This design was run with modified .lib files in place of the original ASAP7 PDK's. Gate delays, capacitances and power were changed (see the excerpt below), so these are not the results of the original ASAP7. The PDK's .lef, .gds and wire RC files are unchanged.

$ cat config.mk
export PLATFORM = asap7
export DESIGN_NAME = result_display_driver
export DESIGN_NICKNAME = d
export VERILOG_FILES = /design/src/rtl/result_display_driver.sv
export SDC_FILE = /design/constraint.sdc
export NUM_CORES = 1
export LEC_CHECK = 0
export BUFFER_PORTS_ARGS = -buffer_cell BUFx4_ASAP7_75t_R
export CAP_MARGIN = 20
export CORE_AREA = 2 2 20.2 20.4
export CORNER = WC
export DETAILED_ROUTE_END_ITERATION = 8
export DIE_AREA = 0 0 22.2 22.4
export SETUP_SLACK_MARGIN = 20.0
export SYNTH_ARGS = -nofsm -noshare
export SYNTH_HDL_FRONTEND = slang
export SYNTH_SLANG_ARGS = --single-unit
export WC_NLDM_LIB_FILES = /design/modified/asap7sc7p5t_AO_RVT_SS_nldm_211120.lib /design/modified/asap7sc7p5t_INVBUF_RVT_SS_nldm_220122.lib /design/modified/asap7sc7p5t_OA_RVT_SS_nldm_211120.lib /design/modified/asap7sc7p5t_SIMPLE_RVT_SS_nldm_211120.lib /design/modified/asap7sc7p5t_SEQ_RVT_SS_nldm_220123.lib
$ cat constraint.sdc
# times in ps, capacitances in fF
create_clock -name Clock -period 510 [get_ports Clock]
set_input_delay 25.5 -clock Clock [delete_from_list [all_inputs] [get_ports Clock]]
set_output_delay 25.5 -clock Clock [all_outputs]
set_load 1 [all_outputs]
$ cat src/rtl/result_display_driver.sv
// result_display_driver
//   Captures a 16-bit result word and its overflow flag, converts it to a sign
//   and five BCD digits with an iterative double-dabble sequencer, and drives a
//   six-digit multiplexed common-anode 7-segment display.
//
// Ports:
//   Clock    in   system clock, rising edge
//   Clear    in   asynchronous active-low reset
//   Load     in   capture request (honoured only in IDLE)
//   Value    in   [15:0] result word to convert
//   Signed   in   1 = Value is two's complement
//   OVR      in   overflow flag accompanying Value
//   Busy     out  conversion in progress
//   Done     out  one-cycle pulse when Digits/Negative are updated
//   Digits   out  [19:0] BCD magnitude, [19:16] = digit4 .. [3:0] = digit0
//   Negative out  sign of the last converted value
//   Seg      out  [6:0] segments gfedcba, active-low
//   An       out  [5:0] digit enables, active-low one-hot, bit5 = sign digit
module result_display_driver #(
  parameter int unsigned REFRESH_DIV   = 50000,
  parameter bit          BLANK_LEADING = 1'b1
) (
  input  logic        Clock,
  input  logic        Clear,
  input  logic        Load,
  input  logic [15:0] Value,
  input  logic        Signed,
  input  logic        OVR,
  output logic        Busy,
  output logic        Done,
  output logic [19:0] Digits,
  output logic        Negative,
  output logic [6:0]  Seg,
  output logic [5:0]  An
);

  localparam int unsigned PW = (REFRESH_DIV > 2) ? $clog2(REFRESH_DIV) : 1;

  localparam logic [6:0] SEG_BLANK = 7'b1111111;
  localparam logic [6:0] SEG_MINUS = 7'b0111111;
  localparam logic [6:0] SEG_E     = 7'b0000110;

  typedef enum logic [1:0] {IDLE, ABS, SHIFT, LATCH} state_t;

  state_t      state;
  logic [15:0] val_q;
  logic        sgn_q;
  logic        ovr_q;
  logic [15:0] mag;
  logic [19:0] bcd;
  logic [19:0] bcd_adj;
  logic [3:0]  bit_cnt;
  logic        err;

  logic [PW-1:0] presc;
  logic [2:0]    scan_idx;

  // Double-dabble correction: every nibble >= 5 gets +3 before the shift.
  always_comb begin
    bcd_adj = bcd;
    for (int unsigned i = 0; i < 5; i++) begin
      if (bcd[i*4 +: 4] >= 4'd5)
        bcd_adj[i*4 +: 4] = bcd[i*4 +: 4] + 4'd3;
    end
  end

  // Conversion sequencer. Digits/Negative are only written in LATCH, so the
  // display keeps showing the previous value while a conversion runs.
  always_ff @(posedge Clock or negedge Clear) begin
    if (!Clear) begin
      state    <= IDLE;
      val_q    <= '0;
      sgn_q    <= 1'b0;
      ovr_q    <= 1'b0;
      mag      <= '0;
      bcd      <= '0;
      bit_cnt  <= '0;
      err      <= 1'b0;
      Busy     <= 1'b0;
      Done     <= 1'b0;
      Digits   <= '0;
      Negative <= 1'b0;
    end else begin
      Done <= 1'b0;
      case (state)
        IDLE: begin
          if (Load) begin
            val_q <= Value;
            sgn_q <= Signed;
            ovr_q <= OVR;
            Busy  <= 1'b1;
            state <= ABS;
          end
        end
        ABS: begin
          // 16'h8000 signed negates to itself, which read unsigned is 32768.
          mag     <= (sgn_q & val_q[15]) ? -val_q : val_q;
          bcd     <= '0;
          bit_cnt <= '0;
          state   <= SHIFT;
        end
        SHIFT: begin
          {bcd, mag} <= {bcd_adj[18:0], mag, 1'b0};
          bit_cnt    <= bit_cnt + 4'd1;
          if (bit_cnt == 4'd15)
            state <= LATCH;
        end
        LATCH: begin
          if (ovr_q) begin
            Digits   <= '0;
            Negative <= 1'b0;
            err      <= 1'b1;
          end else begin
            Digits   <= bcd;
            Negative <= sgn_q & val_q[15];
            err      <= 1'b0;
          end
          Busy  <= 1'b0;
          Done  <= 1'b1;
          state <= IDLE;
        end
        default: state <= IDLE;
      endcase
    end
  end

  // Scan prescaler and digit index.
  always_ff @(posedge Clock or negedge Clear) begin
    if (!Clear) begin
      presc    <= '0;
      scan_idx <= '0;
    end else if (presc == PW'(REFRESH_DIV - 1)) begin
      presc    <= '0;
      scan_idx <= (scan_idx == 3'd5) ? 3'd0 : scan_idx + 3'd1;
    end else begin
      presc <= presc + 1'b1;
    end
  end

  function automatic logic [6:0] seg7(input logic [3:0] d);
    case (d)
      4'd0:    seg7 = 7'b1000000;
      4'd1:    seg7 = 7'b1111001;
      4'd2:    seg7 = 7'b0100100;
      4'd3:    seg7 = 7'b0110000;
      4'd4:    seg7 = 7'b0011001;
      4'd5:    seg7 = 7'b0010010;
      4'd6:    seg7 = 7'b0000010;
      4'd7:    seg7 = 7'b1111000;
      4'd8:    seg7 = 7'b0000000;
      4'd9:    seg7 = 7'b0010000;
      default: seg7 = SEG_BLANK;
    endcase
  endfunction

  // shown[i]: digit i is at or below the most significant nonzero digit.
  logic [4:0] shown;
  always_comb begin
    shown    = '1;
    shown[4] = (Digits[19:16] != 4'd0);
    shown[3] = shown[4] | (Digits[15:12] != 4'd0);
    shown[2] = shown[3] | (Digits[11:8]  != 4'd0);
    shown[1] = shown[2] | (Digits[7:4]   != 4'd0);
    shown[0] = 1'b1;
    if (!BLANK_LEADING)
      shown = '1;
  end

  always_comb begin
    An  = ~(6'b000001 << scan_idx);
    Seg = SEG_BLANK;
    case (scan_idx)
      3'd0: Seg = err ? SEG_E : seg7(Digits[3:0]);
      3'd1: Seg = (!err && shown[1]) ? seg7(Digits[7:4])   : SEG_BLANK;
      3'd2: Seg = (!err && shown[2]) ? seg7(Digits[11:8])  : SEG_BLANK;
      3'd3: Seg = (!err && shown[3]) ? seg7(Digits[15:12]) : SEG_BLANK;
      3'd4: Seg = (!err && shown[4]) ? seg7(Digits[19:16]) : SEG_BLANK;
      3'd5: Seg = (!err && Negative) ? SEG_MINUS : SEG_BLANK;
      default: Seg = SEG_BLANK;
    endcase
  end

endmodule

$ cat asap7_excerpts/config.mk
# Excerpt of asap7/config.mk
# A value set with ?= is a default, which the design's own settings replace.
export DONT_USE_CELLS          = *x1p*_ASAP7* *xp*_ASAP7*
export DONT_USE_CELLS          += SDF* ICG*
export MIN_ROUTING_LAYER       ?= M2
export MIN_CLK_ROUTING_LAYER   ?= M4
export MAX_ROUTING_LAYER       ?= M7
$ cat asap7_excerpts/tech.lef
# Excerpt of asap7/lef/asap7_tech_1x_201209.lef
LAYER M1
  TYPE ROUTING ;
  DIRECTION VERTICAL ;
  PITCH 0.036 ;
  WIDTH 0.018 ;
END M1
LAYER M2
  TYPE ROUTING ;
  DIRECTION HORIZONTAL ;
  WIDTH 0.018 ;
  PITCH 0.045 0.036 ;
END M2
LAYER M3
  TYPE ROUTING ;
  DIRECTION VERTICAL ;
  PITCH 0.036 ;
  WIDTH 0.018 ;
END M3
LAYER M4
  TYPE ROUTING ;
  DIRECTION HORIZONTAL ;
  PITCH 0.048 ;
  WIDTH 0.024 ;
END M4
LAYER M5
  TYPE ROUTING ;
  DIRECTION VERTICAL ;
  PITCH 0.048 ;
  WIDTH 0.024 ;
END M5
LAYER M6
  TYPE ROUTING ;
  DIRECTION HORIZONTAL ;
  PITCH 0.064 ;
  WIDTH 0.032 ;
END M6
LAYER M7
  TYPE ROUTING ;
  DIRECTION VERTICAL ;
  PITCH 0.064 ;
  WIDTH 0.032 ;
  TYPE ROUTING ;
  DIRECTION VERTICAL ;
END M7
# Excerpt of asap7/lef/asap7sc7p5t_28_R_1x_220121a.lef
SITE asap7sc7p5t
  CLASS CORE ;
  SIZE 0.054 BY 0.270 ;
END asap7sc7p5t
$ cat asap7_excerpts/setRC.tcl
# Excerpt of asap7/setRC.tcl
# kohm/um and fF/um, for estimates until the routed wires are extracted.
set_layer_rc -layer M2 -resistance 4.62311E-02 -capacitance 1.84542E-01
set_layer_rc -layer M3 -resistance 3.63251E-02 -capacitance 1.53955E-01
set_layer_rc -layer M4 -resistance 2.03083E-02 -capacitance 1.89434E-01
set_layer_rc -layer M5 -resistance 1.93005E-02 -capacitance 1.71593E-01
set_layer_rc -layer M6 -resistance 1.18619E-02 -capacitance 1.76146E-01
set_layer_rc -layer M7 -resistance 1.25311E-02 -capacitance 1.47030E-01
set_wire_rc -signal -resistance 3.23151E-02 -capacitance 1.73323E-01
set_wire_rc -clock -resistance 5.13971E-02 -capacitance 1.44549E-01
$ cat asap7_excerpts/modified/cells.lib
/* modified .lib: these are not the original PDK's values */
/* An excerpt, not the whole library; the values are the modified ones that the flow read. It holds,
   for a selection of cell families, the type with the most total area after synthesis of run 1. It
   also covers part of the worst setup path after synthesis of run 1. Delay tables are given for
   some arcs of that path, cut to the rows and columns near its slews and loads. Where several
   tables fit an arc's edges, the slowest sets its delay; tables that set no delay on this path are
   left out. Further tables are examples, with their first few index points only. All files have the
   units and conditions of the first. Other cells, attributes and tables are omitted. */
/* /design/modified/asap7sc7p5t_AO_RVT_SS_nldm_211120.lib (modified) */
library (asap7sc7p5t_AO_RVT_SS_nldm_211120) {
  delay_model : table_lookup;
  capacitive_load_unit (1,ff);
  leakage_power_unit : "1pW";
  time_unit : "1ps";
  voltage_unit : "1V";
  nom_voltage : 0.63;
  lu_table_template (delay_template_7x7_x1) {
    variable_1 : input_net_transition;
    variable_2 : total_output_net_capacitance;
  }
  power_lut_template (power_template_7x7_x1) {
    variable_1 : input_transition_time;
    variable_2 : total_output_net_capacitance;
  }
  cell (AO21x1_ASAP7_75t_R) {
    area : 0.08748;
    leakage_power () {
      value : 733.962;
    }
    pin (Y) {
      direction : output;
      function : "(A1 * A2) + (B)";
      internal_power () {
        related_pin : "B";
        when : "(!A1 * !A2)";
        rise_power (power_template_7x7_x1) {
          index_1 ("5, 10");
          index_2 ("0.72, 1.44, 2.88");
          values ( \
            "0.0511918, 0.0528711, 0.0541545", \
            "0.0497089, 0.0514532, 0.0528579" \
          );
        }
      }
    }
    pin (A1) {
      direction : input;
      capacitance : 0.591682;
      rise_capacitance : 0.591682;
      fall_capacitance : 0.583119;
    }
    pin (A2) {
      direction : input;
      capacitance : 0.60749;
      rise_capacitance : 0.607216;
      fall_capacitance : 0.60749;
    }
    pin (B) {
      direction : input;
      capacitance : 0.608512;
      rise_capacitance : 0.604142;
      fall_capacitance : 0.608512;
    }
  }
  cell (AO221x2_ASAP7_75t_R) {
    area : 0.16038;
    pin (Y) {
      direction : output;
      function : "(A1 * A2) + (B1 * B2) + (C)";
      timing () {
        related_pin : "B2";
        timing_sense : positive_unate;
        timing_type : combinational;
        when : "(A1 * !A2 * B1 * !C)";
        cell_fall (delay_template_7x7_x1) {
          index_1 ("10, 20");
          index_2 ("1.44, 2.88, 5.76");
          values ( \
            "59.4724, 66.6537, 77.9193", \
            "62.0265, 69.1866, 80.4954" \
          );
        }
      }
    }
    pin (A1) {
      direction : input;
      capacitance : 0.501961;
      rise_capacitance : 0.49716;
      fall_capacitance : 0.501961;
    }
    pin (A2) {
      direction : input;
      capacitance : 0.465257;
      rise_capacitance : 0.464461;
      fall_capacitance : 0.465257;
    }
    pin (B1) {
      direction : input;
      capacitance : 0.5561;
      rise_capacitance : 0.555757;
      fall_capacitance : 0.5561;
    }
    pin (B2) {
      direction : input;
      capacitance : 0.518176;
      rise_capacitance : 0.518176;
      fall_capacitance : 0.513818;
    }
    pin (C) {
      direction : input;
      capacitance : 0.514984;
      rise_capacitance : 0.510483;
      fall_capacitance : 0.514984;
    }
  }
}
/* /design/modified/asap7sc7p5t_INVBUF_RVT_SS_nldm_220122.lib (modified) */
library (asap7sc7p5t_INVBUF_RVT_SS_nldm_211120) {
  lu_table_template (delay_template_7x7_x1) {
    variable_1 : input_net_transition;
    variable_2 : total_output_net_capacitance;
  }
  cell (BUFx12f_ASAP7_75t_R) {
    area : 0.26244;
    pin (Y) {
      direction : output;
      function : "A";
      timing () {
        related_pin : "A";
        timing_sense : positive_unate;
        timing_type : combinational;
        cell_fall (delay_template_7x7_x1) {
          index_1 ("40, 80");
          index_2 ("5.76, 11.52, 23.04");
          values ( \
            "25.4927, 28.0208, 32.1675", \
            "32.5659, 35.2296, 39.5777" \
          );
        }
      }
    }
    pin (A) {
      direction : input;
      capacitance : 1.93645;
      rise_capacitance : 1.93645;
      fall_capacitance : 1.93559;
    }
  }
  cell (BUFx2_ASAP7_75t_R) {
    area : 0.0729;
    leakage_power () {
      value : 1244.69;
    }
    pin (Y) {
      direction : output;
      function : "A";
    }
    pin (A) {
      direction : input;
      capacitance : 0.450785;
      rise_capacitance : 0.450785;
      fall_capacitance : 0.450674;
    }
  }
  cell (INVx1_ASAP7_75t_R) {
    area : 0.04374;
    leakage_power () {
      value : 445.51;
    }
    pin (Y) {
      direction : output;
      function : "!A";
      timing () {
        related_pin : "A";
        timing_sense : negative_unate;
        timing_type : combinational;
        cell_rise (delay_template_7x7_x1) {
          index_1 ("5, 10, 20");
          index_2 ("0.72, 1.44");
          values ( \
            "6.95522, 10.2363", \
            "8.19385, 11.4976", \
            "10.647, 14.0202" \
          );
        }
      }
    }
    pin (A) {
      direction : input;
      capacitance : 0.596129;
      rise_capacitance : 0.596129;
      fall_capacitance : 0.595455;
    }
  }
}
/* /design/modified/asap7sc7p5t_OA_RVT_SS_nldm_211120.lib (modified) */
library (asap7sc7p5t_OA_RVT_SS_nldm_211120) {
  lu_table_template (delay_template_7x7_x1) {
    variable_1 : input_net_transition;
    variable_2 : total_output_net_capacitance;
  }
  cell (OA21x2_ASAP7_75t_R) {
    area : 0.10206;
    leakage_power () {
      value : 2221.16;
    }
    pin (Y) {
      direction : output;
      function : "(A1 * B) + (A2 * B)";
      timing () {
        related_pin : "A1";
        timing_sense : positive_unate;
        timing_type : combinational;
        cell_rise (delay_template_7x7_x1) {
          index_1 ("5, 10, 20");
          index_2 ("1.44, 2.88");
          values ( \
            "31.1032, 37.0795", \
            "32.6803, 38.6648", \
            "36.2361, 42.1921" \
          );
        }
      }
    }
    pin (A1) {
      direction : input;
      capacitance : 0.569436;
      rise_capacitance : 0.564247;
      fall_capacitance : 0.569436;
    }
    pin (A2) {
      direction : input;
      capacitance : 0.602646;
      rise_capacitance : 0.602646;
      fall_capacitance : 0.601781;
    }
    pin (B) {
      direction : input;
      capacitance : 0.590085;
      rise_capacitance : 0.590085;
      fall_capacitance : 0.583357;
    }
  }
}
/* /design/modified/asap7sc7p5t_SIMPLE_RVT_SS_nldm_211120.lib (modified) */
library (asap7sc7p5t_SIMPLE_RVT_SS_nldm_211120) {
  lu_table_template (delay_template_7x7_x1) {
    variable_1 : input_net_transition;
    variable_2 : total_output_net_capacitance;
  }
  power_lut_template (power_template_7x7_x1) {
    variable_1 : input_transition_time;
    variable_2 : total_output_net_capacitance;
  }
  cell (AND3x1_ASAP7_75t_R) {
    area : 0.08748;
    leakage_power () {
      value : 768.978;
    }
    pin (Y) {
      direction : output;
      function : "(A * B * C)";
      internal_power () {
        related_pin : "C";
        rise_power (power_template_7x7_x1) {
          index_1 ("5, 10, 20");
          index_2 ("0.72, 1.44, 2.88");
          values ( \
            "0.0662322, 0.0686934, 0.0712241", \
            "0.0646516, 0.0670581, 0.0695863", \
            "0.0624498, 0.064704, 0.0671778" \
          );
        }
      }
    }
    pin (A) {
      direction : input;
      capacitance : 0.652915;
      rise_capacitance : 0.650985;
      fall_capacitance : 0.652915;
    }
    pin (B) {
      direction : input;
      capacitance : 0.608248;
      rise_capacitance : 0.608248;
      fall_capacitance : 0.597361;
    }
    pin (C) {
      direction : input;
      capacitance : 0.607308;
      rise_capacitance : 0.607308;
      fall_capacitance : 0.594317;
    }
  }
  cell (AND4x2_ASAP7_75t_R) {
    area : 0.11664;
    pin (Y) {
      direction : output;
      function : "(A * B * C * D)";
      timing () {
        related_pin : "B";
        timing_sense : positive_unate;
        timing_type : combinational;
        cell_fall (delay_template_7x7_x1) {
          index_1 ("10, 20");
          index_2 ("2.88, 5.76");
          values ( \
            "24.6677, 30.666", \
            "27.5502, 33.5552" \
          );
        }
      }
    }
    pin (A) {
      direction : input;
      capacitance : 0.656782;
      rise_capacitance : 0.656296;
      fall_capacitance : 0.656782;
    }
    pin (B) {
      direction : input;
      capacitance : 0.607073;
      rise_capacitance : 0.607073;
      fall_capacitance : 0.595725;
    }
    pin (C) {
      direction : input;
      capacitance : 0.602754;
      rise_capacitance : 0.602754;
      fall_capacitance : 0.590327;
    }
    pin (D) {
      direction : input;
      capacitance : 0.623785;
      rise_capacitance : 0.623785;
      fall_capacitance : 0.609945;
    }
  }
  cell (MAJx2_ASAP7_75t_R) {
    area : 0.13122;
    leakage_power () {
      value : 2179.43;
    }
    pin (Y) {
      direction : output;
      function : "(A * B) + (A * C) + (B * C)";
      timing () {
        related_pin : "A";
        timing_sense : positive_unate;
        timing_type : combinational;
        cell_rise (delay_template_7x7_x1) {
          index_1 ("5, 10, 20");
          index_2 ("1.44, 2.88, 5.76");
          values ( \
            "27.5877, 32.7116, 41.5846", \
            "28.9148, 34.0244, 42.9082", \
            "31.6963, 36.7946, 45.6616" \
          );
        }
      }
    }
    pin (A) {
      direction : input;
      capacitance : 0.617027;
      rise_capacitance : 0.616709;
      fall_capacitance : 0.617027;
    }
    pin (B) {
      direction : input;
      capacitance : 1.16132;
      rise_capacitance : 1.15199;
      fall_capacitance : 1.16132;
    }
    pin (C) {
      direction : input;
      capacitance : 0.979709;
      rise_capacitance : 0.979709;
      fall_capacitance : 0.977815;
    }
  }
  cell (NAND2x1_ASAP7_75t_R) {
    area : 0.08748;
    leakage_power () {
      value : 560.945;
    }
    pin (Y) {
      direction : output;
      function : "(!A) + (!B)";
      timing () {
        related_pin : "A";
        timing_sense : negative_unate;
        timing_type : combinational;
        cell_rise (delay_template_7x7_x1) {
          index_1 ("5, 10");
          index_2 ("0.72, 1.44");
          values ( \
            "13.8885, 18.2924", \
            "15.414, 19.8557" \
          );
        }
      }
    }
    pin (A) {
      direction : input;
      capacitance : 1.17462;
      rise_capacitance : 1.17462;
      fall_capacitance : 1.13337;
    }
    pin (B) {
      direction : input;
      capacitance : 1.17404;
      rise_capacitance : 1.17393;
      fall_capacitance : 1.17404;
    }
  }
  cell (NOR2x1_ASAP7_75t_R) {
    area : 0.08748;
    leakage_power () {
      value : 825.043;
    }
    pin (Y) {
      direction : output;
      function : "(!A * !B)";
      timing () {
        related_pin : "A";
        timing_sense : negative_unate;
        timing_type : combinational;
        cell_rise (delay_template_7x7_x1) {
          index_1 ("5, 10");
          index_2 ("0.72, 1.44, 2.88");
          values ( \
            "8.64571, 11.5288, 17.232", \
            "9.65762, 12.5621, 18.2887" \
          );
        }
      }
    }
    pin (A) {
      direction : input;
      capacitance : 0.874391;
      rise_capacitance : 0.849176;
      fall_capacitance : 0.874391;
    }
    pin (B) {
      direction : input;
      capacitance : 0.888758;
      rise_capacitance : 0.888758;
      fall_capacitance : 0.887156;
    }
  }
  cell (OR3x1_ASAP7_75t_R) {
    area : 0.08748;
    leakage_power () {
      value : 540.783;
    }
    pin (Y) {
      direction : output;
      function : "(A) + (B) + (C)";
      timing () {
        related_pin : "A";
        timing_sense : positive_unate;
        timing_type : combinational;
        cell_rise (delay_template_7x7_x1) {
          index_1 ("5, 10");
          index_2 ("0.72, 1.44, 2.88");
          values ( \
            "11.5505, 14.4766, 20.0837", \
            "12.5976, 15.5381, 21.1717" \
          );
        }
      }
    }
    pin (A) {
      direction : input;
      capacitance : 0.680982;
      rise_capacitance : 0.680982;
      fall_capacitance : 0.680064;
    }
    pin (B) {
      direction : input;
      capacitance : 0.63352;
      rise_capacitance : 0.625343;
      fall_capacitance : 0.63352;
    }
    pin (C) {
      direction : input;
      capacitance : 0.634166;
      rise_capacitance : 0.623088;
      fall_capacitance : 0.634166;
    }
  }
  cell (TIEHIx1_ASAP7_75t_R) {
    area : 0.04374;
    leakage_power () {
      value : 0.981812;
    }
    pin (H) {
      direction : output;
      function : "1";
    }
  }
  cell (XOR2x2_ASAP7_75t_R) {
    area : 0.16038;
    leakage_power () {
      value : 2172.41;
    }
    pin (Y) {
      direction : output;
      function : "(A * !B) + (!A * B)";
      timing () {
        related_pin : "A";
        timing_sense : positive_unate;
        timing_type : combinational;
        when : "!B";
        cell_rise (delay_template_7x7_x1) {
          index_1 ("5, 10");
          index_2 ("1.44, 2.88, 5.76");
          values ( \
            "22.0297, 26.1015, 33.1173", \
            "23.0011, 27.0642, 34.075" \
          );
        }
      }
    }
    pin (A) {
      direction : input;
      capacitance : 1.0506;
      rise_capacitance : 0.971549;
      fall_capacitance : 1.0506;
    }
    pin (B) {
      direction : input;
      capacitance : 1.11743;
      rise_capacitance : 1.11743;
      fall_capacitance : 1.10751;
    }
  }
}
/* /design/modified/asap7sc7p5t_SEQ_RVT_SS_nldm_220123.lib (modified) */
library (asap7sc7p5t_SEQ_RVT_SS_nldm_220123) {
  lu_table_template (delay_template_7x7) {
    variable_1 : input_net_transition;
    variable_2 : total_output_net_capacitance;
  }
  power_lut_template (passive_power_template_7x1) {
    variable_1 : input_transition_time;
  }
  cell (DFFASRHQNx1_ASAP7_75t_R) {
    area : 0.37908;
    leakage_power () {
      value : 3083.38;
    }
    pin (QN) {
      direction : output;
      function : "IQN";
      timing () {
        related_pin : "CLK";
        timing_sense : non_unate;
        timing_type : rising_edge;
        cell_fall (delay_template_7x7) {
          index_1 ("5, 10");
          index_2 ("1.44, 2.88, 5.76");
          values ( \
            "90.5954, 104.933, 125.688", \
            "92.4671, 106.808, 127.549" \
          );
        }
      }
    }
    pin (CLK) {
      direction : input;
      capacitance : 0.525118;
      rise_capacitance : 0.525118;
      fall_capacitance : 0.524409;
      internal_power () {
        when : "(!D * !RESETN * !SETN * !QN)";
        rise_power (passive_power_template_7x1) {
          index_1 ("5, 10");
          values ( \
            "0.212268, 0.210696" \
          );
        }
      }
    }
    pin (D) {
      direction : input;
      capacitance : 0.638651;
      rise_capacitance : 0.638651;
      fall_capacitance : 0.631249;
    }
    pin (RESETN) {
      direction : input;
      capacitance : 0.85187;
      rise_capacitance : 0.85187;
      fall_capacitance : 0.84829;
    }
    pin (SETN) {
      direction : input;
      capacitance : 1.24196;
      rise_capacitance : 1.24196;
      fall_capacitance : 1.24134;
    }
    ff (IQN,IQNN) {
      clear : "!SETN";
      clocked_on : "CLK";
      next_state : "!D";
      preset : "!RESETN";
    }
  }
}
The following results are with the modified .lib, not the original.
==> The excerpt's cells in the synthesized netlist of run 1 <==
{ "synth_cell_usage": {"columns": ["cell_type", "n", "area_um2"], "rows": [
  ["DFFASRHQNx1", 103, 39.045],
  ["AO21x1", 103, 9.010],
  ["AND3x1", 62, 5.424],
  ["BUFx2", 55, 4.010],
  ["OA21x2", 37, 3.776],
  ["XOR2x2", 22, 3.528],
  ["INVx1", 68, 2.974],
  ["NAND2x1", 32, 2.799],
  ["NOR2x1", 32, 2.799],
  ["OR3x1", 18, 1.575],
  ["AND4x2", 3, 0.350],
  ["BUFx12f", 1, 0.262],
  ["AO221x2", 1, 0.160],
  ["MAJx2", 1, 0.131],
  ["TIEHIx1", 1, 0.044],
  ["types not in the excerpt (24)", 180, 21.447],
  ["total", 719, 97.336]
]} }

==> Worst setup path after synthesis of run 1, arc by arc <==
OpenSTA, ideal clock, no wires.
{ "synth_path_start": {"path_type": "register -> output", "launch_clk_at_ps": 0.0} }
{ "synth_path_arcs": {"columns": ["cell_type", "pins", "edges", "in_slew_ps", "output_load_fF", "arc_delay_ps", "t_out_ps"], "rows": [
  ["DFFASRHQNx1", "CLK to QN", "rise to fall", 0.0, 1.94, 93.7, 93.7],
  ["BUFx12f", "A to Y", "fall to fall", 50.6, 7.04, 27.9, 121.6],
  ["AND4x2", "B to Y", "fall to fall", 10.8, 3.82, 26.9, 148.5],
  ["AO221x2", "B2 to Y", "fall to fall", 19.8, 2.93, 69.3, 217.8],
  ["AO21x1", "B to Y", "fall to fall", 34.6, 0.58, 41.5, 259.3],
  ["AO222x2", "B1 to Y", "fall to fall", 15.8, 0.61, 68.5, 327.8],
  ["AO21x2", "B to Y", "fall to fall", 23.2, 1.00, 45.8, 373.6]
]} }
{ "synth_path_end": {"t_arrival_ps": 373.6, "t_required_ps": 484.5, "setup_slack_ps": 110.9} }

The following results are with the modified .lib, not the original.
==> results of run 1 <==
==> layer usage <==
layer,GRT usage (%),vias up
M1,-,2751
M2,12.54,3972
M3,8.878,342
M4,1.398,25
M5,0.9554,0
M6,0,0
M7,0,-
==> cell type report <==
class	count	area, µm²
clock buffer	10	1.123
clock inverter	5	0.4811
fill	1565	214.0
inverter	70	3.091
multi-input combinational	480	49.78
sequential	103	39.05
tap	134	3.907
tie	103	4.505
timing repair buffer	130	12.29
==> cell families after synthesis <==
kind of cell / Yosys count / share of synthesized area (%)
DFF: 103 / 40.11
other: 1 / 0.04494
xor gates and xnor gates: 37 / 6.096
AOI/OAI and AO/OA: 221 / 24.09
and+or+nand+nor: 221 / 20.82
adders and majority gates: 1 / 0.1348
buffers and inverters: 135 / 8.703
==> cell usage after synthesis (2+ instances only) <==
cell type | number | area share (%)
BUFx4f | 3 | 0.36
OA21x2 | 37 | 3.9
NAND3x1 | 2 | 0.33
AO32x1 | 9 | 1.1
AO22x1 | 11 | 1.5
AO222x2 | 2 | 0.36
OAI21x1 | 16 | 1.9
OR4x1 | 12 | 1.3
OA211x2 | 8 | 0.96
AND2x2 | 23 | 2.1
BUFx2 | 55 | 4.1
DFFASRHQNx1 | 103 | 40
BUFx3 | 2 | 0.18
NOR2x1 | 32 | 2.9
XNOR2x2 | 15 | 2.5
BUFx6f | 4 | 0.60
AND5x1 | 4 | 0.48
AO21x1 | 103 | 9.3
AND4x1 | 14 | 1.5
AOI221x1 | 3 | 0.63
XOR2x2 | 22 | 3.6
AND3x1 | 62 | 5.6
OR3x1 | 18 | 1.6
OR2x2 | 12 | 1.1
AO221x1 | 13 | 1.9
NAND2x1 | 32 | 2.9
INVx1 | 68 | 3.1
AND4x2 | 3 | 0.36
OR5x1 | 7 | 0.84
AOI21x1 | 14 | 1.7
INVx2 | 2 | 0.12
==> how the worst min path moves through the flow <==
stage          cells past startpoint  slack [ps]    endpoint  startpoint
4_1_cts                            3         0.6    val_q[4]    Value[4]
6_report                           3           5   val_q[10]   Value[10]
5_1_grt                            3         0.2   val_q[15]   Value[15]
3_5_place_dp                       1          54  Digits[10]       Clear
2_1_floorplan                      0          -3        Busy       Clear
3_3_place_gp                       1          52  Digits[10]       Clear
==> through the flow <==
step	cell area (µm²)	util (%)	cells	setup slack (ps)	hold slack [ps]
3_5_place_dp	108.3	32.98	968	68.70	53.73
5_1_grt	114.2	34.80	1035	9.812	0.1621
3_3_place_gp	108.3	32.98	968	73.62	52.37
6_report	114.2	34.80	1035	22.95	4.992
2_1_floorplan	101.8	-	821	110.9	-3.030
4_1_cts	112.6	34.31	1016	20.53	0.5804
==> critical path, delay by kind of cell, from the launching register on <==
family                 cells  cell delay [ps]
AOI/OAI and AO/OA          4              232
buffers and inverters      2               49
DFF                        1               92
and+or+nand+nor            1               19
==> sequential cells by signal, indices dropped and copies added (netlist names) <==
| name | flops |
|---|---|
| state | 2 |
| err | 1 |
| bcd | 20 |
| Busy | 1 |
| bit_cnt | 4 |
| Done | 1 |
| ovr_q | 1 |
| sgn_q | 1 |
| scan_idx | 3 |
| presc | 16 |
| Digits | 20 |
| Negative | 1 |
| val_q | 16 |
| mag | 16 |
==> report_power, final <==
part	internal (mW)	leakage, nW	switching [mW]
sequential	0.258	170	0.0770
clock	0.0323	17.7	0.0723
combinational	0.294	601	0.348
==> timing repair <==
action	in CTS	in global routing
pin swaps	3	4
endpoints found under the hold margin	70	10
setup buffers	11	9
hold buffers	22	10
endpoints found under the setup margin	2	4
==> impl_metrics.py, run 1 <==
metrics = {
    "run_status": {
        "status": "complete, no violations",
    },
    "drt": {
        "drc": 0,
        "wl_m4_um": 152,
        "num_vias": 7090,
        "m3_length_um": 920,
        "drt_iter0_markers": 244,
        "first_pass_iters": 4,
        "m2_length_um": 915,
        "wl_per_cell_um": 1.955,
        "ant_nets": 0,
        "wl_mm": 2.023,
        "viasPerCell": 6.850,
        "top_layer": "M5",
    },
    "synthesis": {
        "yosysUniqueCellTypes": 39,
        "ys.flop_type": "DFFASRHQNx1",
        "synth-seq-cells": 103,
        "netlist_instances": 719,
        "yosysWarningCount": 1,
        "synth.avg_cell_area_um2": 0.1354,
        "synthArstFlopShare_pct": 100.0,
        "synth-seq-area-share_pct": 40.11,
        "synth_area_um2": 97.34,
    },
    "grt": {
        "grt_max_degree": 53,
        "grt_pass1_wl_mm": 3.209,
        "grt_overflow": 0,
        "grt_pass1_vias": 6247,
        "grt_usage_pct": 4.862,
    },
    "sta": {
        "fmax_ghz": 2.053,
        "skew_ps": 6.520,
        "worst_slew_pin_slew_ps": 130.7,
        "period_needed_ps": 487.1,
        "slew_viol_final": 0,
        "rsz0062_at_grt": "yes",
        "relSlewSlack_pct": 59.17,
        "finalHoldViolations": 0,
        "setup_viol": 0,
        "period_share_pct": 95.50,
        "timing.setup.tns_ps": 0,
    },
    "critical_path": {
        "r2r_cells": 5,
        "cp-endpoint": "Seg[1]",
        "crit_fanout": 7,
        "rr_startpoint": "val_q[0]",
        "start_kind": "flop",
        "reg2reg_slack_ps": 99,
        "critPathKind": "flop to output port",
        "required_ps": 485,
        "critPathArrivalTime_ps": 462,
        "crit_path_top_delay_cell": "DFFASRHQNx1",
        "timing.rr.end": "mag[14]",
        "endpoint_kind": "output port",
        "cp-startpoint": "Digits[13]",
        "max_stage_delay_ps": 92,
        "crit_chain": "BUFx3, NAND2x1, AO221x2, AO21x1, AO222x2, AO21x2, BUFx6f",
    },
    "flow_run": {
        "cap_violations": 0,
    },
    "floorplanning": {
        "dieArea_um2": 497.3,
        "initial_core_util_pct": 29.66,
        "die_y_um": 22.40,
        "core_area_um2": 328.2,
        "die_w_um": 22.20,
        "io_pins": 57,
        "rows": 67,
    },
    "layout": {
        "area_delta_synth_final_pct": 17.35,
        "drive_above_1_share_pct": 30.41,
        "final_cell_mix": "DFFASRHQNx1, TIEHIx1, AO21x1",
        "n_antenna_cell": 0,
        "nets": 918,
    },
    "cts": {
        "cts_made_buffers": 9,
        "cts_buffer_depth": 2,
        "clkLatencyLatePin_ps": 70,
        "htree_num_levels": 3,
        "cts.clk_slew.worst_paths_ps": 36,
        "cts.sinks": 103,
        "cts_tree": "built",
        "cts-root-buf": "BUFx4",
    },
    "power": {
        "p_total_mw": 1.083,
        "p_leak_nw": 788.7,
        "ir_worst_vdd_uv": 2570,
        "power_density_nw_per_um2": 9480,
    },
    "placed_design": {
        "io_buffer_count": 56,
        "routabilityCongestion": 0.5901,
        "dpl.hpwl_mm": 1.451,
    },
    "min_path": {
        "hold_path_class": "input pin to flop",
    },
}
Power figures use the tool's default switching activity.
==> inputs of run 2 (changes only) <==
HOLD_SLACK_MARGIN = 10.0   (was default)
The following results are with the modified .lib, not the original.
==> run 2 against run 1 <==
  * Non-clock buffer count increased by 7
  * Power increased by 0.10%
  * Cell count increased by 0.68%
  * Register-to-register slack about the same
  * Sequential power about the same
  * Clock-buffer cell count unchanged
  * First-iteration DRC count increased by 1.6%
  * Fmax increased by 0.12%
  * Via count increased by 0.18%
  * Largest power group unchanged
  * Worst hold slack improved by 4.3 ps
  * Combinational power about the same
  * Flip-flop and latch count unchanged
==> impl_metrics.py, run 2 (synthesis gave the netlist of run 1 again) <==
metrics = {
    "run_status": {
        "status": "complete, no violations",
    },
    "drt": {
        "first_pass_iters": 4,
        "ant_nets": 0,
        "m3_length_um": 929,
        "m2_length_um": 902,
        "wl_per_cell_um": 1.941,
        "drt_iter0_markers": 248,
        "wl_m4_um": 159,
        "drc": 0,
        "viasPerCell": 6.817,
        "wl_mm": 2.023,
        "num_vias": 7103,
    },
    "critical_path": {
        "reg2reg_slack_ps": 99,
        "start_kind": "flop",
        "rr_startpoint": "val_q[0]",
        "cp-endpoint": "Seg[1]",
        "critPathBufInv": 2,
        "timing.rr.end": "mag[14]",
        "crit_fanout": 7,
        "cp_num_cells": 7,
        "max_stage_delay_ps": 92,
        "critPathArrivalTime_ps": 461,
        "r2r_cells": 5,
        "crit_path_top_delay_cell": "DFFASRHQNx1",
        "required_ps": 485,
        "critPathKind": "flop to output port",
        "cp-startpoint": "Digits[13]",
        "endpoint_kind": "output port",
        "crit_chain": "BUFx3, NAND2x1, AO221x2, AO21x1, AO222x2, AO21x2, BUFx6f",
        "critPathTopFamily": "compound AO/OA/AOI/OAI gates",
    },
    "power": {
        "pwr-share-seq_pct": 30.9,
        "p_leak_nw": 793.0,
        "p_switching_mw": 0.4980,
        "p_total_mw": 1.084,
        "switching_share_pct": 45.94,
        "p_comb_share_pct": 59.4,
        "ir_worst_vdd_uv": 2561,
        "power_density_nw_per_um2": 9448,
        "p_clk_share_pct": 9.7,
        "p_int_mw": 0.5852,
    },
    "placed_design": {
        "dpl.hpwl_mm": 1.451,
        "dp.cells": 968,
        "routabilityCongestion": 0.5901,
        "io_buffer_count": 56,
    },
    "sta": {
        "relSlewSlack_pct": 56.90,
        "fmax_ghz": 2.056,
        "worst_slew_pin_slew_ps": 137.9,
        "slew_viol_final": 0,
        "period_share_pct": 95.39,
        "period_needed_ps": 486.5,
        "timing.setup.tns_ps": 0,
        "skew_ps": 6.196,
        "setup_viol": 0,
        "finalHoldViolations": 0,
        "rsz0062_at_grt": "yes",
    },
    "layout": {
        "final_core_util_pct": 34.95,
        "n_antenna_cell": 0,
        "stdcell_count": 1042,
        "nets": 925,
        "fillCellCount": 1579,
        "drive_above_1_share_pct": 30.95,
        "final_cell_mix": "DFFASRHQNx1, TIEHIx1, AO21x1",
        "reg_top3": "Digits: 20 flops, bcd: 20 flops",
        "area_delta_synth_final_pct": 17.87,
    },
    "cts": {
        "cts.clk_slew.worst_paths_ps": 37,
        "cts_tree": "built",
        "cts_buffer_depth": 2,
        "cts.sinks": 103,
        "clkLatencyLatePin_ps": 70,
        "cts_made_buffers": 9,
        "cts-root-buf": "BUFx4",
        "htree_num_levels": 3,
    },
    "floorplanning": {
        "initial_core_util_pct": 29.66,
        "core_area_um2": 328.2,
        "rows": 67,
        "die_y_um": 22.40,
        "dieArea_um2": 497.3,
        "io_pins": 57,
        "die_w_um": 22.20,
    },
    "grt": {
        "grt_usage_pct": 4.875,
        "grt_max_degree": 53,
        "grt_pass1_wl_mm": 3.223,
        "grt_overflow": 0,
        "grt_pass1_vias": 6338,
    },
    "flow_run": {
        "cap_violations": 0,
    },
    "min_path": {
        "hold_path_class": "input pin to async pin",
    },
}
-- run 2: worst min path at each step --
stage | to | slack [ps] | cells after the start
floorplan | Busy | -3 | 0
global placement | Digits[10] | 52 | 1
detailed placement | Digits[10] | 54 | 1
CTS | val_q[2] | 10 | 5
global route | val_q[2] | 10 | 5
finish | bcd[12] | 9 | 5
-- run 2: timing repair --
action	4_1_cts	5_1_grt
setup buffers	11	9
hold buffers	39	0
hold endpoints to repair	70	0
pin swaps	3	4
setup endpoints to repair	2	4
-- run 2: layout make-up --
type / instances / area (µm²) / area share (%)
multi-input cells: 480 / 49.78 / 43.39
flip-flops and latches: 103 / 39.05 / 34.03
repair buffers: 137 / 12.80 / 11.16
tie cells: 103 / 4.505 / 3.927
well taps: 134 / 3.907 / 3.406
inverters: 70 / 3.091 / 2.694
clock buffers: 10 / 1.123 / 0.9785
clock inverters: 5 / 0.4811 / 0.4194
-- run 2: power groups by stage --
stage	Combinational [mW]	Clock (mW)	Sequential, mW
2_1_floorplan	0.544	0	0.312
3_3_place_gp	0.605	0	0.343
3_5_place_dp	0.608	0	0.345
4_1_cts	0.637	0.108	0.338
5_1_grt	0.682	0.113	0.341
6_report	0.644	0.105	0.335
-- run 2: per-stage QoR --
step	setup slack (ps)	hold slack [ps]	area (µm²)
after CTS	20.53	10.24	113.8
after detailed placement	68.70	53.73	108.3
after floorplan	110.9	-3.030	101.8
final	23.52	9.295	114.7
after global routing	9.812	10.31	114.7
after global placement	73.62	52.37	108.3
-- run 2: metal layers --
metal,share of wire [%],track usage (%)
M6,0,0
M4,7.9,1.382
M5,1.6,0.9554
M7,0,0
M2,45,12.52
M3,46,8.966
-- run 2: tightest hold or removal path, cell delays in order --
cell and delay (ps):
BUFx2 13, BUFx2 15, BUFx2 15, BUFx4 24, BUFx6f 34
==> inputs of run 3 (changes only) <==
==> constraint.sdc (replaced) <==
# times in ps, capacitances in fF
create_clock -name Clock -period 400 [get_ports Clock]
set_input_delay 80 -clock Clock [delete_from_list [all_inputs] [get_ports Clock]]
set_output_delay 80 -clock Clock [all_outputs]
set_load 1 [all_outputs]
The following results are with the modified .lib, not the original.
==> run 3 against run 2 <==
  * The run now ends with setup timing unresolved
  * Clock power grew 35%
  * Wire length barely moved
  * Critical path depth unchanged
  * Sequential power increased by 21%
  * Worst setup slack got worse by 150 ps
  * Worst hold slack gained 9.6 ps
  * Non-clock buffer count increased by 50
  * Via count is 2.1% higher
  * Global-route usage barely moved
  * First-iteration DRC count fell by 33%
  * Cell count up 4.9%
  * Register-to-register slack lost 54 ps
  * Largest cell class unchanged
==> impl_metrics.py, run 3 (synthesis gave the netlist of run 1 again) <==
metrics = {
    "drt": {
        "wl_mm": 2.021,
        "viasPerCell": 6.634,
        "ant_nets": 0,
        "num_vias": 7251,
        "drt_iter0_markers": 167,
        "drc": 0,
        "first_pass_iters": 4,
        "wl_per_cell_um": 1.849,
    },
    "power": {
        "ir_worst_vdd_uv": 3555,
        "p_int_mw": 0.8489,
        "switching_share_pct": 43.90,
        "p_switching_mw": 0.6651,
        "p_total_mw": 1.515,
        "p_comb_share_pct": 63.8,
        "power_density_nw_per_um2": 12400,
        "p_clk_share_pct": 9.4,
        "pwr-share-seq_pct": 26.8,
        "p_leak_nw": 938.4,
    },
    "min_path": {
        "hold_path_class": "input pin to async pin",
    },
    "critical_path": {
        "endpoint_kind": "output port",
        "required_ps": 320,
        "max_stage_delay_ps": 99,
        "critPathArrivalTime_ps": 450,
        "critPathKind": "flop to output port",
        "critPathTopFamily": "compound AO/OA/AOI/OAI gates",
        "critPathBufInv": 2,
        "crit_path_top_delay_cell": "DFFASRHQNx1",
        "crit_chain": "BUFx3, NAND2x2, AO221x2, AO21x1, AO222x2, AO21x2, BUFx6f",
        "crit_fanout": 3,
        "start_kind": "flop",
    },
    "layout": {
        "layout_commonest_cell": "BUFx3",
        "drive_above_1_share_pct": 35.77,
        "nets": 975,
        "area_delta_synth_final_pct": 25.54,
        "stdcell_count": 1093,
        "final_cell_mix": "BUFx3, DFFASRHQNx1, TIEHIx1, AO21x1, INVx1",
        "final_core_util_pct": 37.23,
        "final_area_um2": 122.2,
        "reg_top3": "Digits: 20 flops, bcd: 20 flops",
        "n_antenna_cell": 0,
    },
    "grt": {
        "grt_usage_pct": 4.850,
        "grt_pass1_wl_mm": 3.224,
        "grt_pass1_vias": 6450,
        "grt_max_degree": 38,
        "grt_overflow": 0,
    },
    "floorplanning": {
        "rows": 67,
        "io_pins": 57,
        "core_area_um2": 328.2,
        "die_y_um": 22.40,
        "initial_core_util_pct": 29.66,
        "dieArea_um2": 497.3,
        "die_w_um": 22.20,
    },
    "placed_design": {
        "dp.cells": 1062,
        "post_dp_cell_area_um2": 116.7,
        "routabilityCongestion": 0.5882,
        "dpl.hpwl_mm": 1.567,
        "pre_cts_ws_ps": -61.88,
        "io_buffer_count": 56,
    },
    "cts": {
        "cts-root-buf": "BUFx4",
        "clkLatencyLatePin_ps": 70,
        "cts_buffer_depth": 2,
        "cts.clk_slew.worst_paths_ps": 37,
        "cts.sinks": 103,
        "cts_made_buffers": 9,
        "htree_num_levels": 3,
        "cts_tree": "built",
    },
    "sta": {
        "skew_ps": 6.987,
        "timing.setup.tns_ps": -731.1,
        "relSlewSlack_pct": 61.56,
        "finalHoldViolations": 0,
        "setup_slack_ps": -129.8,
        "rsz0062_at_grt": "yes",
        "fmax_ghz": 1.887,
        "period_share_pct": 132.5,
        "setup_viol": 7,
        "hold-worst-slack_ps": 18.90,
        "slew_viol_final": 0,
        "period_needed_ps": 529.8,
        "worst_slew_pin_slew_ps": 123.0,
    },
    "flow_run": {
        "cap_violations": 0,
    },
    "run_status": {
        "violations": "setup timing",
        "status": "finished with violations",
    },
}
run 3: final timing paths:
| check | start | to | slack [ps] | cells past startpoint |
|---|---|---|---|---|
| min in group Clock | Value[10] | val_q[10] | 38 | 2 |
| setup reg to reg | state[1] | mag[1] | 46 | 5 |
| hold reg to reg | mag[1] | mag[1] | 87 | 1 |
| setup / recovery | Digits[14] | Seg[1] | -130 | 7 |
| max in group asynchronous | Clear | presc[4] | 279 | 3 |
| hold / removal | Clear | Digits[5] | 19 | 2 |
run 3: final cells by class:
type,count,area (µm²)
clock inverter,6,1.516
inverter,70,3.266
multi-input combinational,480,50.36
clock buffer,10,1.123
tap,134,3.907
timing repair buffer,187,18.47
tie,103,4.505
fill,1617,206.0
sequential,103,39.05
run 3: power groups by stage:
| stage | clock network [mW] | logic [mW] | registers (mW) |
|---|---|---|---|
| floorplan | 0 | 0.694 | 0.398 |
| global placement | 0 | 0.931 | 0.413 |
| detailed placement | 0 | 0.933 | 0.414 |
| CTS | 0.145 | 0.958 | 0.408 |
| global route | 0.151 | 1.02 | 0.413 |
| finish | 0.142 | 0.967 | 0.406 |
run 3: timing repair:
action / in CTS / in global routing
endpoints found under the hold margin: 15 / 0
hold buffers: 1 / 0
setup buffers: 6 / 8
setup endpoints to repair: 11 / 11
gates resized for setup: 37 / 11
pin swaps: 15 / 12
run 3: metal layers:
layer / vias to the layer above / wire length [µm] / global-route usage [%]
M1: 2866 / - / -
M2: 4068 / 882 / 11.97
M3: 291 / 965 / 9.356
M4: 26 / 144 / 1.351
M5: 0 / 29 / 0.9236
M6: 0 / 0 / 0
M7: - / 0 / 0
